`src/rtl/ft245_sync_phy.sv`:
```
// rtl/ft245_sync_phy.sv - FT245 synchronous-FIFO bus master with bounded read/write bursts.
// Optional SIWU# idle pulse generator enabled by `define SEND_IMMEDIATE_EN.
module ft245_sync_phy #(
  parameter int RD_BURST_MAX   = 64,
  parameter int WR_BURST_MAX   = 512,
  parameter int SI_IDLE_CYCLES = 64
) (
  input  logic       clk,
  input  logic       rst_n,
  input  logic       run,
  input  logic [7:0] data_i,
  output logic [7:0] data_o,
  output logic       data_en,
  output logic       output_enable_ftd_n,
  input  logic       ftd_rx_fifo_empty,
  output logic       read_rx_fifo_ftd_n,
  input  logic       ftd_tx_fifo_full,
  output logic       write_tx_fifo_ftd_n,
  output logic       send_immediately_ftd_n,
  output logic [7:0] ds_stream,
  output logic       ds_valid,
  input  logic [7:0] us_stream,
  input  logic       us_valid,
  output logic       us_ready
);

  typedef enum logic [2:0] {IDLE, RD_OE, RD_BURST, TURN, WR_BURST} state_t;

  localparam logic [8:0]  RD_MAX = 9'(RD_BURST_MAX);
  localparam logic [10:0] WR_MAX = 11'(WR_BURST_MAX);

  if (RD_BURST_MAX < 1 || RD_BURST_MAX > 255 || WR_BURST_MAX < 1 ||
      WR_BURST_MAX > 1023 || SI_IDLE_CYCLES < 1) begin : g_bad_params
    $error("ft245_sync_phy: parameter out of range");
  end

  state_t      state;
  logic        last_wr;
  logic        hold_full;
  logic [8:0]  rd_cnt;
  logic [10:0] wr_cnt;

  logic rd_pend, wr_pend, pick_rd, pick_wr;
  logic rd_xfer, rd_done, wr_xfer, wr_load, hold_next;

  always_comb begin
    rd_pend   = !ftd_rx_fifo_empty;
    wr_pend   = (us_valid || hold_full) && !ftd_tx_fifo_full && (run || hold_full);
    pick_rd   = rd_pend && (last_wr || !wr_pend);
    pick_wr   = wr_pend && !pick_rd;
    rd_xfer   = (state == RD_BURST) && !read_rx_fifo_ftd_n && !ftd_rx_fifo_empty;
    rd_done   = (state == RD_BURST) &&
                (ftd_rx_fifo_empty || (rd_xfer && (rd_cnt + 9'd1 >= RD_MAX)));
    wr_xfer   = (state == WR_BURST) && !write_tx_fifo_ftd_n && !ftd_tx_fifo_full;
    // A byte leaving the holding register this edge frees it for a same-edge refill.
    us_ready  = (state == WR_BURST) && (wr_cnt < WR_MAX) && (!hold_full || wr_xfer);
    wr_load   = us_valid && us_ready;
    hold_next = wr_load || (hold_full && !wr_xfer);
  end

  always_ff @(posedge clk) begin
    if (!rst_n) begin
      state               <= IDLE;
      last_wr             <= 1'b1;
      hold_full           <= 1'b0;
      rd_cnt              <= '0;
      wr_cnt              <= '0;
      data_o              <= 8'h00;
      data_en             <= 1'b0;
      output_enable_ftd_n <= 1'b1;
      read_rx_fifo_ftd_n  <= 1'b1;
      write_tx_fifo_ftd_n <= 1'b1;
      ds_stream           <= 8'h00;
      ds_valid            <= 1'b0;
    end else begin
      ds_valid <= 1'b0;
      case (state)
        IDLE: begin
          if (pick_rd) begin
            state               <= RD_OE;
            output_enable_ftd_n <= 1'b0;
          end else if (pick_wr) begin
            state               <= WR_BURST;
            data_en             <= 1'b1;
            wr_cnt              <= '0;
            write_tx_fifo_ftd_n <= !hold_full;
          end
        end
        RD_OE: begin
          state              <= RD_BURST;
          read_rx_fifo_ftd_n <= 1'b0;
          rd_cnt             <= '0;
        end
        RD_BURST: begin
          if (rd_xfer) begin
            ds_stream <= data_i;
            ds_valid  <= 1'b1;
            rd_cnt    <= rd_cnt + 9'd1;
          end
          if (rd_done) begin
            read_rx_fifo_ftd_n  <= 1'b1;
            output_enable_ftd_n <= 1'b1;
            last_wr             <= 1'b0;
            state               <= TURN;
          end
        end
        TURN: state <= IDLE;
        WR_BURST: begin
          hold_full <= hold_next;
          if (wr_load) begin
            data_o <= us_stream;
            wr_cnt <= wr_cnt + 11'd1;
          end
          // Leave only with nothing held, so a stalled byte is never dropped.
          if (!hold_next) begin
            write_tx_fifo_ftd_n <= 1'b1;
            data_en             <= 1'b0;
            last_wr             <= 1'b1;
            state               <= TURN;
          end else begin
            write_tx_fifo_ftd_n <= 1'b0;
          end
        end
        default: state <= IDLE;
      endcase
    end
  end

`ifdef SEND_IMMEDIATE_EN
  localparam logic [15:0] SI_LAST = 16'(SI_IDLE_CYCLES - 1);

  logic [15:0] si_cnt;
  logic        si_armed;
  logic        oe_low_next;

  always_comb begin
    oe_low_next = (state == IDLE && pick_rd) || (state == RD_OE) ||
                  (state == RD_BURST && !rd_done);
  end

  always_ff @(posedge clk) begin
    if (!rst_n) begin
      si_cnt                 <= '0;
      si_armed               <= 1'b0;
      send_immediately_ftd_n <= 1'b1;
    end else begin
      send_immediately_ftd_n <= 1'b1;
      if (wr_xfer) begin
        si_cnt   <= '0;
        si_armed <= 1'b1;
      end else begin
        if (si_cnt < SI_LAST) si_cnt <= si_cnt + 16'd1;
        // Deferred while a read holds OE# low; stays armed until the bus is free.
        if (si_armed && si_cnt >= SI_LAST && !oe_low_next) begin
          send_immediately_ftd_n <= 1'b0;
          si_armed               <= 1'b0;
        end
      end
    end
  end
`else
  assign send_immediately_ftd_n = 1'b1;
`endif

endmodule
```
`config.mk`:
```
export PLATFORM = ihp-sg13g2
export DESIGN_NAME = ft245_sync_phy
export DESIGN_NICKNAME = d
export VERILOG_FILES = /design/src/rtl/ft245_sync_phy.sv
export SDC_FILE = /design/constraint.sdc
export NUM_CORES = 1
export LEC_CHECK = 0
export BUFFER_PORTS_ARGS = -buffer_cell sg13g2_buf_2
export CAP_MARGIN = 0
export CORE_MARGIN = 20
export CORE_UTILIZATION = 45
export CTS_CLUSTER_DIAMETER = 60
export CTS_CLUSTER_SIZE = 4
export DETAILED_ROUTE_END_ITERATION = 7
export PLACE_DENSITY = 0.79
export SLEW_MARGIN = 10
export SYNTH_ARGS = -nofsm -noshare
export SYNTH_HDL_FRONTEND = slang
export SYNTH_SLANG_ARGS = --single-unit
```
`constraint.sdc`:
```
create_clock -name clk -period 1.45 [get_ports clk]
set_input_delay 0.0725 -clock clk [delete_from_list [all_inputs] [get_ports clk]]
set_output_delay 0.0725 -clock clk [all_outputs]
set_load 0.005 [all_outputs]
```
## Yosys cells after proc, flatten, opt, wreduce, memory -nomap -nowiden

Cells that the tools add are included.

- Register bits after elaboration: 46
- Input bits: 22
- Output and inout port bits: 23
- Logic and storage cells: 98

- Add/subtract/negate cells: 2
- Order comparisons: 2
- Eq/ne operators: 11
- Mux-type cells: 27
- Reduce and logical (&&, ||, !) cells: 44

Operator list:

| cell | number |
|---|---|
| 11-bit 2-to-1 mux | 3 |
| 11-bit one-hot mux with 2 select lines | 1 |
| 9-bit one-hot mux with 2 select lines | 1 |
| 1-bit logical AND | 14 |
| 2-bit != test (second input constant) | 7 |
| 3-bit 2-to-1 mux | 4 |
| 3-bit one-hot mux with 4 select lines | 1 |
| 3-bit AND reduction | 4 |
| 11-bit by 1-bit adder with 11-bit output (second input constant) | 1 |
| 11-bit by 10-bit < comparator with 1-bit output (second input constant) | 1 |
| 1-bit 2-to-1 mux | 11 |
| 1-bit one-hot mux with 2 select lines | 5 |
| 2-bit AND reduction | 5 |
| 9-bit by 1-bit adder with 9-bit output (second input constant) | 1 |
| 9-bit by 7-bit greater-or-equal comparator with 1-bit output (second input constant) | 1 |
| 9-bit 2-to-1 mux | 1 |
| 1-bit zero test | 8 |
| 4-bit AND reduction | 2 |
| 2-bit nonzero test | 4 |
| 1-bit logical OR | 6 |
| 3-bit by 1-bit == test with 1-bit output (second input constant) | 1 |
| 3-bit by 2-bit == test with 1-bit output (second input constant) | 1 |
| 3-bit == test (second input constant) | 1 |
| 3-bit zero test | 1 |
| 3-bit != test (second input constant) | 1 |

## Depth between registers and ports, before layout

Gate-level depths: netlist of run 1.

- Word-level depth: 11
- Mapped depth: 6
- Mapped depth without buffers: 5

## Worst setup path before layout of run 1

Ideal clock, no wire load.

- Path kind: register to register
- Start: reg rd_cnt[0]
- End: reg last_wr
- Library setup time: 119 ps
- Data arrival time: 1016 ps
- Data required time: 1331 ps
- Setup slack: 315 ps
- Cell stages (with the launch flop): 7
- Path buffers: 1
- Clock period less this slack: 1135 ps
- Path through: dfrbpq_1 and4_1 buf_8 nand3_1 a221oi_1 o21ai_1 a21o_1

- Longest elaborated chain between the ends: 7

Ends and longest elaborated chain:

| item | line | source |
|---|---|---|
| start: declaration | 40 | `logic [8:0] rd_cnt;` |
| start signal: assignment | 98 | `rd_cnt <= rd_cnt + 9'd1;` |
| 9-bit by 1-bit adder with 9-bit output | 53 | `(ftd_rx_fifo_empty \|\| (rd_xfer && (rd_cnt + 9'd1 >= RD_MAX)));` |
| 9-bit by 7-bit greater-or-equal comparator with 1-bit output | 53 |  |
| 1-bit logical AND | 53 |  |
| 1-bit logical OR | 53 |  |
| 1-bit logical AND | 52 | `rd_done = (state == RD_BURST) &&` |
| 2-bit != test (no source line) | n/a |  |
| 3-bit AND reduction (no source line) | n/a |  |
| end signal: assignment | 64 | `last_wr <= 1'b1;` |
| end signal: assignment | 103 | `last_wr <= 1'b0;` |
| end signal: assignment | 118 | `last_wr <= 1'b1;` |
| end: declaration | 38 | `logic last_wr;` |

No other way between the ends.
A chain may end at the register's enable or synchronous reset.

## Worst setup path after layout of run 1

Same ends and word-level chain as after synthesis.

==> impl_table.tex, run 1 <==
\begin{tabular}{lr}
\hline
Metric & Value \\
\hline
\multicolumn{2}{l}{\textbf{Pwr}} \\
Part of the total power dissipated in combinational logic & between 5 and 6\% \\
Switching portion of total power & 15.9\% \\
Internal power component & 2.02 mW \\
Static leakage power & around 240 nW \\
Maximum resistive drop on vdd & 3500 µV \\
Clock network fraction of design power & a little over a fifth \\
Total power per unit cell area & 471 mW/mm² \\
Sequential fraction of design power & 72.7\% \\
Switching component of the power & 381 µW \\
\multicolumn{2}{l}{\textbf{Cells and area}} \\
Number of cells in the finished layout apart from fillers & between 300 and 400 \\
Number of diodes added for antenna fixing & 0 \\
Synthesis-to-layout area growth & 21.5\% \\
Finished Cell Area & 0.00509 mm² \\
Most common library cell in the layout ignoring fill and taps & sg13g2\_tiehi \\
Number of nets in the layout & about 380 \\
Ratio of cells with drive above 1 in the final layout & $\sim$16\% \\
Commonest non-fill, non-tap cells in the layout & 47 x sg13g2\_tiehi, 46 x sg13g2\_dfrbpq\_1, 43 x sg13g2\_buf\_2 \\
FF/Latch Area & approximately 0.0023 mm² \\
Fill cell count & 488 \\
Area of combinational cells with multiple inputs & between 0.0015 and 0.002 mm² \\
\multicolumn{2}{l}{\textbf{STA}} \\
Tightest slew margin relative to the limit & between 80\% and 90\% \\
Setup-failing EPs final & 0 \\
Worst-case hold slack & 0.0151 ns \\
Number of max-fanout violations in the final report & 0 \\
Crit share post-route & between 80 and 90\% \\
Crit path time final & between 1 and 1.5 ns \\
Final Slew Violations & 0 \\
Slew at the pin closest to its max-slew limit & between 0.2 and 0.3 ns \\
Setup TNS & 0 ns \\
Setup repair after global routing missed its margin & false \\
Maximum clock skew at final layout & about 0.0055 ns \\
Max Freq & roughly 0.8 GHz \\
Number of hold violations in the final report & 0 \\
\multicolumn{2}{l}{\textbf{Floorplanning}} \\
Initial standard-cell utilization of the core & 48.2\% \\
Floorplan die height & 137 µm \\
Core Area & between 0.008 and 0.009 mm² \\
Placement Rows & 24 \\
Die Span X & 137 µm \\
Die ar. & $\sim$0.019 mm² \\
Total number of tap cells & 0 \\
Boundary pin count & 45 \\
\multicolumn{2}{l}{\textbf{Routing}} \\
Starting DRT DRC Count & 135 \\
Wirelength, routed & slightly above 7000 µm \\
Total number of vias & just under 2k \\
Post-route antenna net violation count & 0 \\
DRC violation count after routing & 0 \\
WL per Instance & approximately 20 µm \\
Via density per instance & around 5.4 \\
Total iterations of the first detailed-routing run & 4 \\
\multicolumn{2}{l}{\textbf{Synthesis}} \\
Yosys Warn Count & 1 \\
Biggest area consumer among synthesized cells & sg13g2\_dfrbpq\_1 \\
Multiplexer fraction of the synthesized cell area & 0.433\% \\
Avg Synthesized Cell Area & between 15 and 20 µm² \\
Area share of xor/xnor cells in the synthesized design & 2.42\% \\
Netlist area before placement & 0.00419 mm² \\
Number of distinct library cell variants in the gate-level netlist after synthesis & 29 \\
Number of instances in the synthesized netlist & around 260 \\
Portion of the post-synthesis area used by sequential elements & a little over half \\
Post-synthesis compound-gate area fraction & between 15 and 20\% \\
Post-synthesis share of cell area spent on and, or, nand and nor gates & roughly a quarter \\
Combinational family with the most area after synthesis & simple AND/OR/NAND/NOR gates \\
Synthesized flop and latch total & between 40 and 50 \\
Main synth FF type & sg13g2\_dfrbpq\_1 \\
Portion of synthesized cell area occupied by the leading cell type & around 54\% \\
Top cells by area, synth & sg13g2\_dfrbpq\_1 54\%, sg13g2\_a21oi\_1 8.7\%, sg13g2\_nand2\_1 5.5\% \\
\multicolumn{2}{l}{\textbf{Clocking}} \\
TritonCTS clock tree & built \\
Cts-stage hold buffer count & 1 \\
Clock slew seen by the registers of the worst setup and hold paths & around 0.050 ns \\
Clock sink count & 46 \\
Root buffer cell & sg13g2\_buf\_4 \\
Cts bufs inserted & 9 \\
Maximum buffer depth of the clock tree & 2 \\
PostCTS Resize Cnt & 0 \\
Level count of the clock H-tree & 3 \\
Count of buffers added by post-CTS timing repair for setup & 0 \\
Clock latency on the worst-skew pair & roughly 0.23 ns \\
\multicolumn{2}{l}{\textbf{Placed design}} \\
Cell total after placement & roughly 350 \\
Cell area after placement & 0.00494 mm² \\
Placer congestion estimate & 0.469 \\
Placed wire-length estimate & just under 6000 µm \\
Buffers added on ports & 43 \\
\multicolumn{2}{l}{\textbf{Global route}} \\
Total Routing Usage GR & 5.55\% \\
Grt ovf & 0 \\
Number of global-route vias before repair & 1,929 \\
Maximum number of pins on one net before global-route repair & 9 \\
Number of antenna violations at the first check in global routing & 0 \\
First-pass GRT wire length & about 12,000 µm \\
\multicolumn{2}{l}{\textbf{Min path}} \\
Class of the most critical hold timing path & input port to register \\
\multicolumn{2}{l}{\textbf{Critical path}} \\
CP Class & register to register \\
CP cell instances & and4\_1 -> nand3\_1 -> a221oi\_1 -> o21ai\_1 -> a21o\_1 \\
Signal arrival time at the worst endpoint & approximately 1.4 ns \\
Required @ worst endpoint & 1.56 ns \\
Sum of buffers and inverters on the critical path & 0 \\
Worst Setup Start Kind & register \\
Cell with the biggest individual delay on the critical path & sg13g2\_a221oi\_1 \\
Maximum single-stage delay on the critical path & around 0.28 ns \\
Biggest fanout along the worst timing path & 6 \\
Crit end category & register \\
Cell class contributing the biggest share of worst-path delay & compound AO/OA/AOI/OAI gates \\
\multicolumn{2}{l}{\textbf{Job}} \\
Total of max-cap violations & 0 \\
\multicolumn{2}{l}{\textbf{Outcome}} \\
Result of the run & finished, final reports clean \\
\hline
\end{tabular}
-- state kept, by name, indices dropped and copies added, names as in the netlist --
register,count
wr_cnt,11
state,3
data_en,1
data_o,8
ds_stream,8
write_tx_fifo_ftd_n,1
rd_cnt,9
hold_full,1
read_rx_fifo_ftd_n,1
last_wr,1
output_enable_ftd_n,1
ds_valid,1
-- kinds of logic after synthesis --
family / count (synthesis)
AND/OR/NAND/NOR: 109
AO/OA/AOI/OAI: 70
flip-flops: 46
buffers and inverters: 23
XOR/XNOR: 7
multiplexers: 1
other: 1
-- worst reg2reg max path, delay by kind of cell (launching register included) --
family           cells  stage delay [ns]
AO/OA/AOI/OAI        3             0.53
flip-flops           1             0.24
AND/OR/NAND/NOR      2             0.39
-- power by group through the flow --
stage / clock, mW / combinational (mW) / sequential [mW]
global route: 0.572 / 0.161 / 1.74
floorplan: 0 / 0.0882 / 1.76
detailed placement: 0 / 0.139 / 1.77
global placement: 0 / 0.137 / 1.77
finish: 0.514 / 0.143 / 1.75
CTS: 0.530 / 0.141 / 1.74
-- Yosys cell counts (5+ instances only) --
| library cell | instances |
|---|---|
| sg13g2_nor2_1 | 22 |
| sg13g2_nor3_1 | 8 |
| sg13g2_xor2_1 | 6 |
| sg13g2_nand4_1 | 5 |
| sg13g2_a21oi_1 | 40 |
| sg13g2_inv_1 | 8 |
| sg13g2_and2_1 | 6 |
| sg13g2_a21o_1 | 5 |
| sg13g2_buf_1 | 12 |
| sg13g2_o21ai_1 | 24 |
| sg13g2_nand2_1 | 32 |
| sg13g2_nand3_1 | 13 |
| sg13g2_nand3b_1 | 6 |
| sg13g2_dfrbpq_1 | 46 |
-- per-layer routing --
layer	routed length, µm	track usage, %
Metal5	44	0
Metal4	113	0
Metal3	2760	7.87
Metal2	4350	15.2
-- stage by stage --
step	utilization, %	total power, mW	setup slack [ns]
4_1_cts	58.5	2.42	0.192
6_report	58.5	2.40	0.175
5_1_grt	58.5	2.48	0.0678
3_3_place_gp	56.7	1.90	0.257
2_1_floorplan	-	1.85	0.315
3_5_place_dp	56.7	1.91	0.206
-- final timing paths --
path                                    from  cells after the start         to  slack (ns)
worst max register to register     rd_cnt[0]                      5    last_wr        0.17
worst min register to register     wr_cnt[9]                      2  wr_cnt[9]        0.29
worst min-delay path            us_stream[3]                      3  data_o[3]        0.02
worst max-delay path               rd_cnt[0]                      5    last_wr        0.17
-- final cells by class --
class                           instances  area share (%)
Multi-Input combinational cell        187            34.6
Clock buffer                            9            2.56
Clock inverter                          2           0.214
Inverter                                8           0.855
Tie cell                               47            6.70
Sequential cell                        46            44.2
Timing Repair Buffer                   62            10.9
Note: power is estimated with default switching activity, not from simulation.
==> run 2, diff against run 1 <==
Settings changed: BUFFER_PORTS_ARGS -buffer_cell sg13g2_buf_2 to unset, CORE_UTILIZATION 45 to 61, DONT_BUFFER_PORTS set to 1, PLACE_DENSITY 0.79 to 0.91.
==> impl_table.tex, run 2 (synthesis results as in run 1) <==
\begin{tabular}{lr}
\hline
Metric & Value \\
\hline
\multicolumn{2}{l}{\textbf{Floorplanning}} \\
Floorplan die height & around 120 µm \\
Total number of tap cells & 0 \\
Die ar. & roughly 0.015 mm² \\
Die Span X & between 100 and 150 µm \\
Placement Rows & 21 \\
Boundary pin count & 45 \\
Initial standard-cell utilization of the core & 64.0\% \\
Core Area & 0.00655 mm² \\
\multicolumn{2}{l}{\textbf{Cells and area}} \\
Fill cell count & $\sim$300 \\
Synthesis-to-layout area growth & 18.1\% \\
Number of flip-flops under the largest register name & 11 \\
Number of diodes added for antenna fixing & 0 \\
Post-Route Utilization & 75.6\% \\
Commonest non-fill, non-tap cells in the layout & 47 x sg13g2\_tiehi, 46 x sg13g2\_dfrbpq\_1, 40 x sg13g2\_a21oi\_1 \\
FF/Latch Area & approximately 0.0023 mm² \\
Register with the highest flop count & wr\_cnt \\
Largest registers & wr\_cnt: 11 flops, rd\_cnt: 9 flops \\
Ratio of cells with drive above 1 in the final layout & under 10\% \\
Area of combinational cells with multiple inputs & around 0.0018 mm² \\
Most common library cell in the layout ignoring fill and taps & sg13g2\_tiehi \\
Number of nets in the layout & $\sim$360 \\
\multicolumn{2}{l}{\textbf{Critical path}} \\
CP cell instances & and4\_1 -> nand3\_1 -> a221oi\_1 -> o21ai\_1 -> a21o\_1 \\
CP Class & register to register \\
Crit end category & register \\
Sum of buffers and inverters on the critical path & 0 \\
Cell class contributing the biggest share of worst-path delay & compound AO/OA/AOI/OAI gates \\
Worst Setup Start Kind & register \\
Required @ worst endpoint & 1.57 ns \\
Signal arrival time at the worst endpoint & between 1 and 1.5 ns \\
Biggest fanout along the worst timing path & 6 \\
Maximum single-stage delay on the critical path & roughly 0.30 ns \\
Cell with the biggest individual delay on the critical path & sg13g2\_a221oi\_1 \\
\multicolumn{2}{l}{\textbf{Outcome}} \\
Result of the run & finished, final reports clean \\
\multicolumn{2}{l}{\textbf{Global route}} \\
Number of global-route vias before repair & approximately 2.0k \\
Grt ovf & 0 \\
First-pass GRT wire length & approximately 12,000 µm \\
Maximum number of pins on one net before global-route repair & 12 \\
Total Routing Usage GR & 7.27\% \\
Number of antenna violations at the first check in global routing & 0 \\
\multicolumn{2}{l}{\textbf{Clocking}} \\
Cts bufs inserted & 9 \\
Clock latency on the worst-skew pair & 0.23 ns \\
TritonCTS clock tree & built \\
PostCTS Resize Cnt & 0 \\
Count of buffers added by post-CTS timing repair for setup & 0 \\
Level count of the clock H-tree & 3 \\
Maximum buffer depth of the clock tree & 2 \\
Clock slew seen by the registers of the worst setup and hold paths & $\sim$0.040 ns \\
Root buffer cell & sg13g2\_buf\_4 \\
Clock sink count & 46 \\
\multicolumn{2}{l}{\textbf{Routing}} \\
Starting DRT DRC Count & between 80 and 90 \\
Wirelength, routed & approximately 7700 µm \\
WL per Instance & 23.2 µm \\
Post-route antenna net violation count & 0 \\
Total iterations of the first detailed-routing run & 4 \\
Total number of vias & approximately 2k \\
DRC violation count after routing & 0 \\
Via density per instance & approximately 5.9 \\
\multicolumn{2}{l}{\textbf{STA}} \\
Crit share post-route & between 90\% and 100\% \\
Number of max-fanout violations in the final report & 0 \\
Slew at the pin closest to its max-slew limit & 0.320 ns \\
Setup TNS & 0 ns \\
Maximum clock skew at final layout & 0.00567 ns \\
Max Freq & between 0.7 and 0.8 GHz \\
Final Slew Violations & 0 \\
Crit path time final & roughly 1.3 ns \\
Number of hold violations in the final report & 0 \\
Tightest slew margin relative to the limit & 87.2\% \\
Setup repair after global routing missed its margin & false \\
Setup-failing EPs final & 0 \\
\multicolumn{2}{l}{\textbf{Placed design}} \\
Placed wire-length estimate & approximately 5600 µm \\
Placer congestion estimate & roughly 0.55 \\
Buffers added on ports & 0 \\
\multicolumn{2}{l}{\textbf{Job}} \\
Total of max-cap violations & 0 \\
\multicolumn{2}{l}{\textbf{Pwr}} \\
Total power per unit cell area & between 400 and 500 mW/mm² \\
Maximum resistive drop on vdd & approximately 4000 µV \\
Static leakage power & approximately 120 nW \\
\multicolumn{2}{l}{\textbf{Min path}} \\
Class of the most critical hold timing path & input port to register \\
\hline
\end{tabular}
[run 2: cell types whose count changed in the layout (fill, tap and decap cells not counted)]
cell / previous run / this run
sg13g2_buf_1: 17 / 15
sg13g2_buf_2: 43 / 1
sg13g2_buf_8: 1 / 0
sg13g2_dlygate4sd3_1: 1 / 18
[run 2: power breakdown]
part / switching (mW) / internal (mW) / total, mW
registers: 0.0191 / 1.73 / 1.75
logic: 0.0785 / 0.0613 / 0.140
clock network: 0.263 / 0.232 / 0.495
total: 0.361 / 2.02 / 2.38
[run 2: per-stage QoR]
| stage | hold WS, ns | total power, mW | instances | worst slack (ns) | instance area, µm² |
|---|---|---|---|---|---|
| after detailed placement | 0.153 | 1.87 | 303 | 0.173 | 4510 |
| final | 0.0179 | 2.38 | 333 | 0.132 | 4950 |
| after CTS | 0.00988 | 2.39 | 332 | 0.163 | 4950 |
| after global routing | 0.00242 | 2.46 | 333 | 0.0425 | 4950 |
| after global placement | 0.150 | 1.87 | 303 | 0.244 | 4510 |
| after floorplan | 0.178 | 1.85 | 303 | 0.315 | 4530 |
[run 2: worst reg2reg max path, delay by kind of cell (launching register included)]
| kind | cells | stage delay, ns |
|---|---|---|
| AOI/OAI and AO/OA | 3 | 0.57 |
| DFF | 1 | 0.24 |
| and+or+nand+nor | 2 | 0.39 |
[run 2: repair_timing]
item / 4_1_cts / 5_1_grt
endpoints found under the hold margin: 27 / 0
hold buffers: 18 / 0
setup endpoints to repair: 0 / 0
[run 2: final timing paths]
kind	slack [ns]	to	depth (start not counted)	startpoint
worst min register to register	0.29	wr_cnt[10]	1	wr_cnt[10]
worst max register to register	0.13	last_wr	5	rd_cnt[0]
worst max-delay path	0.13	last_wr	5	rd_cnt[0]
worst min-delay path	0.02	state[2]	2	rst_n
[run 2: routing by layer]
metal   up-vias  wire length, µm  GRT usage, %
Metal3       43             3220          10.6
Metal4        0              275             0
Metal5        -                0             0
Metal2      903             4220          19.6
Metal1     1029                -             -
[run 2: final cells by class]
type,instances,area share [%]
clock buffer,9,2.64
clock inverter,2,0.220
inverter,8,0.879
multi-input combinational,187,35.6
sequential,46,45.5
tie,47,6.89
timing repair buffer,34,8.32
==> run 3, diff against run 2 <==
Settings changed: REMOVE_ABC_BUFFERS set to 1.
==> impl_table.tex, run 3 (synthesis results as in run 1) <==
\begin{tabular}{lr}
\hline
Metric & Value \\
\hline
\multicolumn{2}{l}{\textbf{Outcome}} \\
Result of the run & finished, final reports clean \\
\multicolumn{2}{l}{\textbf{Cells and area}} \\
Commonest non-fill, non-tap cells in the layout & 47 x sg13g2\_tiehi, 46 x sg13g2\_dfrbpq\_1, 40 x sg13g2\_a21oi\_1 \\
Number of diodes added for antenna fixing & 0 \\
Ratio of cells with drive above 1 in the final layout & 3.89\% \\
Fill cell count & 304 \\
Synthesis-to-layout area growth & 18.0\% \\
Number of flip-flops under the largest register name & 11 \\
FF/Latch Area & around 0.0023 mm² \\
Most common library cell in the layout ignoring fill and taps & sg13g2\_tiehi \\
Number of nets in the layout & 356 \\
Area of combinational cells with multiple inputs & approximately 0.0018 mm² \\
Largest registers & wr\_cnt: 11 flops, rd\_cnt: 9 flops \\
Finished Cell Area & between 0.004 and 0.005 mm² \\
Number of cells in the finished layout apart from fillers & between 300 and 400 \\
Register with the highest flop count & wr\_cnt \\
\multicolumn{2}{l}{\textbf{Routing}} \\
Post-route antenna net violation count & 0 \\
Wirelength, routed & approximately 7700 µm \\
WL per Instance & roughly 23 µm \\
Metal2 wire length & 4590 µm \\
Total Metal3 wirelength after detailed routing & 2850 µm \\
Via density per instance & between 5 and 6 \\
Sum of Metal4 wire segment lengths after detailed routing & 266 µm \\
Total iterations of the first detailed-routing run & 4 \\
Starting DRT DRC Count & a little over 90 \\
DRC violation count after routing & 0 \\
Total number of vias & $\sim$2.0k \\
\multicolumn{2}{l}{\textbf{Critical path}} \\
Crit path from & rd\_cnt[0] \\
Worst Reg-to-Reg Cells & 5 \\
Endpoint of the worst-slack reg-to-reg timing path & last\_wr \\
Register-to-register path setup slack & 0.16 ns \\
CP Class & register to register \\
Signal arrival time at the worst endpoint & $\sim$1.4 ns \\
FF-to-FF Start & rd\_cnt[0] \\
Crit end category & register \\
Required @ worst endpoint & roughly 1.6 ns \\
Worst Setup Start Kind & register \\
Biggest fanout along the worst timing path & 6 \\
\multicolumn{2}{l}{\textbf{Floorplanning}} \\
Die ar. & around 0.015 mm² \\
Boundary pin count & between 40 and 50 \\
Core Area & 0.00655 mm² \\
Placement Rows & 21 \\
Die Span X & about 120 µm \\
Floorplan die height & around 120 µm \\
Initial standard-cell utilization of the core & 64.0\% \\
Total number of tap cells & 0 \\
\multicolumn{2}{l}{\textbf{Placed design}} \\
Cell total after placement & 305 \\
Placed wire-length estimate & 5660 µm \\
Buffers added on ports & 0 \\
Placer congestion estimate & 0.509 \\
Cell area after placement & 0.00453 mm² \\
\multicolumn{2}{l}{\textbf{Pwr}} \\
Static leakage power & around 120 nW \\
Total power per unit cell area & around 480 mW/mm² \\
Maximum resistive drop on vdd & between 2000 and 3000 µV \\
\multicolumn{2}{l}{\textbf{STA}} \\
Setup-failing EPs final & 0 \\
Crit share post-route & around nine tenths \\
Max Freq & about 0.77 GHz \\
Number of max-fanout violations in the final report & 0 \\
Setup TNS & 0 ns \\
Final Slew Violations & 0 \\
Crit path time final & between 1 and 1.5 ns \\
Number of hold violations in the final report & 0 \\
Slew at the pin closest to its max-slew limit & 0.253 ns \\
Maximum clock skew at final layout & 0.00503 ns \\
Tightest slew margin relative to the limit & 89.9\% \\
Setup repair after global routing missed its margin & false \\
\multicolumn{2}{l}{\textbf{Global route}} \\
Maximum number of pins on one net before global-route repair & 12 \\
Grt ovf & 0 \\
Number of global-route vias before repair & 1,924 \\
Total Routing Usage GR & between 7 and 8\% \\
First-pass GRT wire length & 12,200 µm \\
Number of antenna violations at the first check in global routing & 0 \\
\multicolumn{2}{l}{\textbf{Min path}} \\
Class of the most critical hold timing path & input port to register \\
Hold Crit Depth & 2 \\
Terminating pin of the worst hold path & output\_enable\_ftd\_n \\
Start point of the worst hold path & ftd\_rx\_fifo\_empty \\
\multicolumn{2}{l}{\textbf{Clocking}} \\
Level count of the clock H-tree & 3 \\
Clock latency on the worst-skew pair & around 0.22 ns \\
Root buffer cell & sg13g2\_buf\_4 \\
Cts bufs inserted & 9 \\
Clock sink count & between 40 and 50 \\
TritonCTS clock tree & built \\
Count of buffers added by post-CTS timing repair for setup & 0 \\
Maximum buffer depth of the clock tree & 2 \\
Clock slew seen by the registers of the worst setup and hold paths & about 0.050 ns \\
\multicolumn{2}{l}{\textbf{Job}} \\
Total of max-cap violations & 0 \\
\hline
\end{tabular}
## run 3: timing repair
action,4_1_cts,5_1_grt
hold endpoints to repair,27,0
gates resized for setup,0,0
hold buffers,17,0
setup endpoints to repair,0,0
## run 3: worst max path at each step
stage / to / slack (ns) / cells after the start
after floorplan: wr_cnt[9] / 0.03 / 5
final: last_wr / 0.16 / 5
after detailed placement: last_wr / 0.20 / 5
after global routing: wr_cnt[5] / 0.07 / 5
after CTS: last_wr / 0.18 / 5
after global placement: last_wr / 0.27 / 5
## run 3: report_power, final
part | internal [mW] | switching (mW)
clock | 0.232 | 0.268
combinational | 0.0605 | 0.0790
sequential | 1.73 | 0.0187
total | 2.02 | 0.366
## run 3: metal layers
layer   share of wire [%]  track usage (%)
Metal5               0.13                0
Metal4                3.4           0.0927
Metal3                 37             9.04
Metal2                 59             21.2
## run 3: stage by stage
stage                     hold WS (ns)  worst slack (ns)  utilization [%]  total power, mW
after floorplan                  0.138            0.0343                -             1.84
after global placement           0.148             0.268             69.0             1.87
after detailed placement         0.149             0.204             69.0             1.87
after CTS                       0.0107             0.176             75.4             2.39
after global routing           0.00561            0.0670             75.6             2.46
final                           0.0116             0.159             75.6             2.39
## run 3: cell type report
cell class	instances	share of cell area, %
inverters	8	0.879
clock buffers	9	2.64
tie cells	47	6.89
flip-flops and latches	46	45.5
repair buffers	35	8.28
clock inverters	2	0.220
multi-input cells	187	35.6
## run 3: critical path, cell delays in order, from the launching register on
cell and delay, ns:
sg13g2_dfrbpq_1 0.25, sg13g2_and4_1 0.25, sg13g2_nand3_1 0.16, sg13g2_a221oi_1 0.28, sg13g2_o21ai_1 0.12, sg13g2_a21o_1 0.13
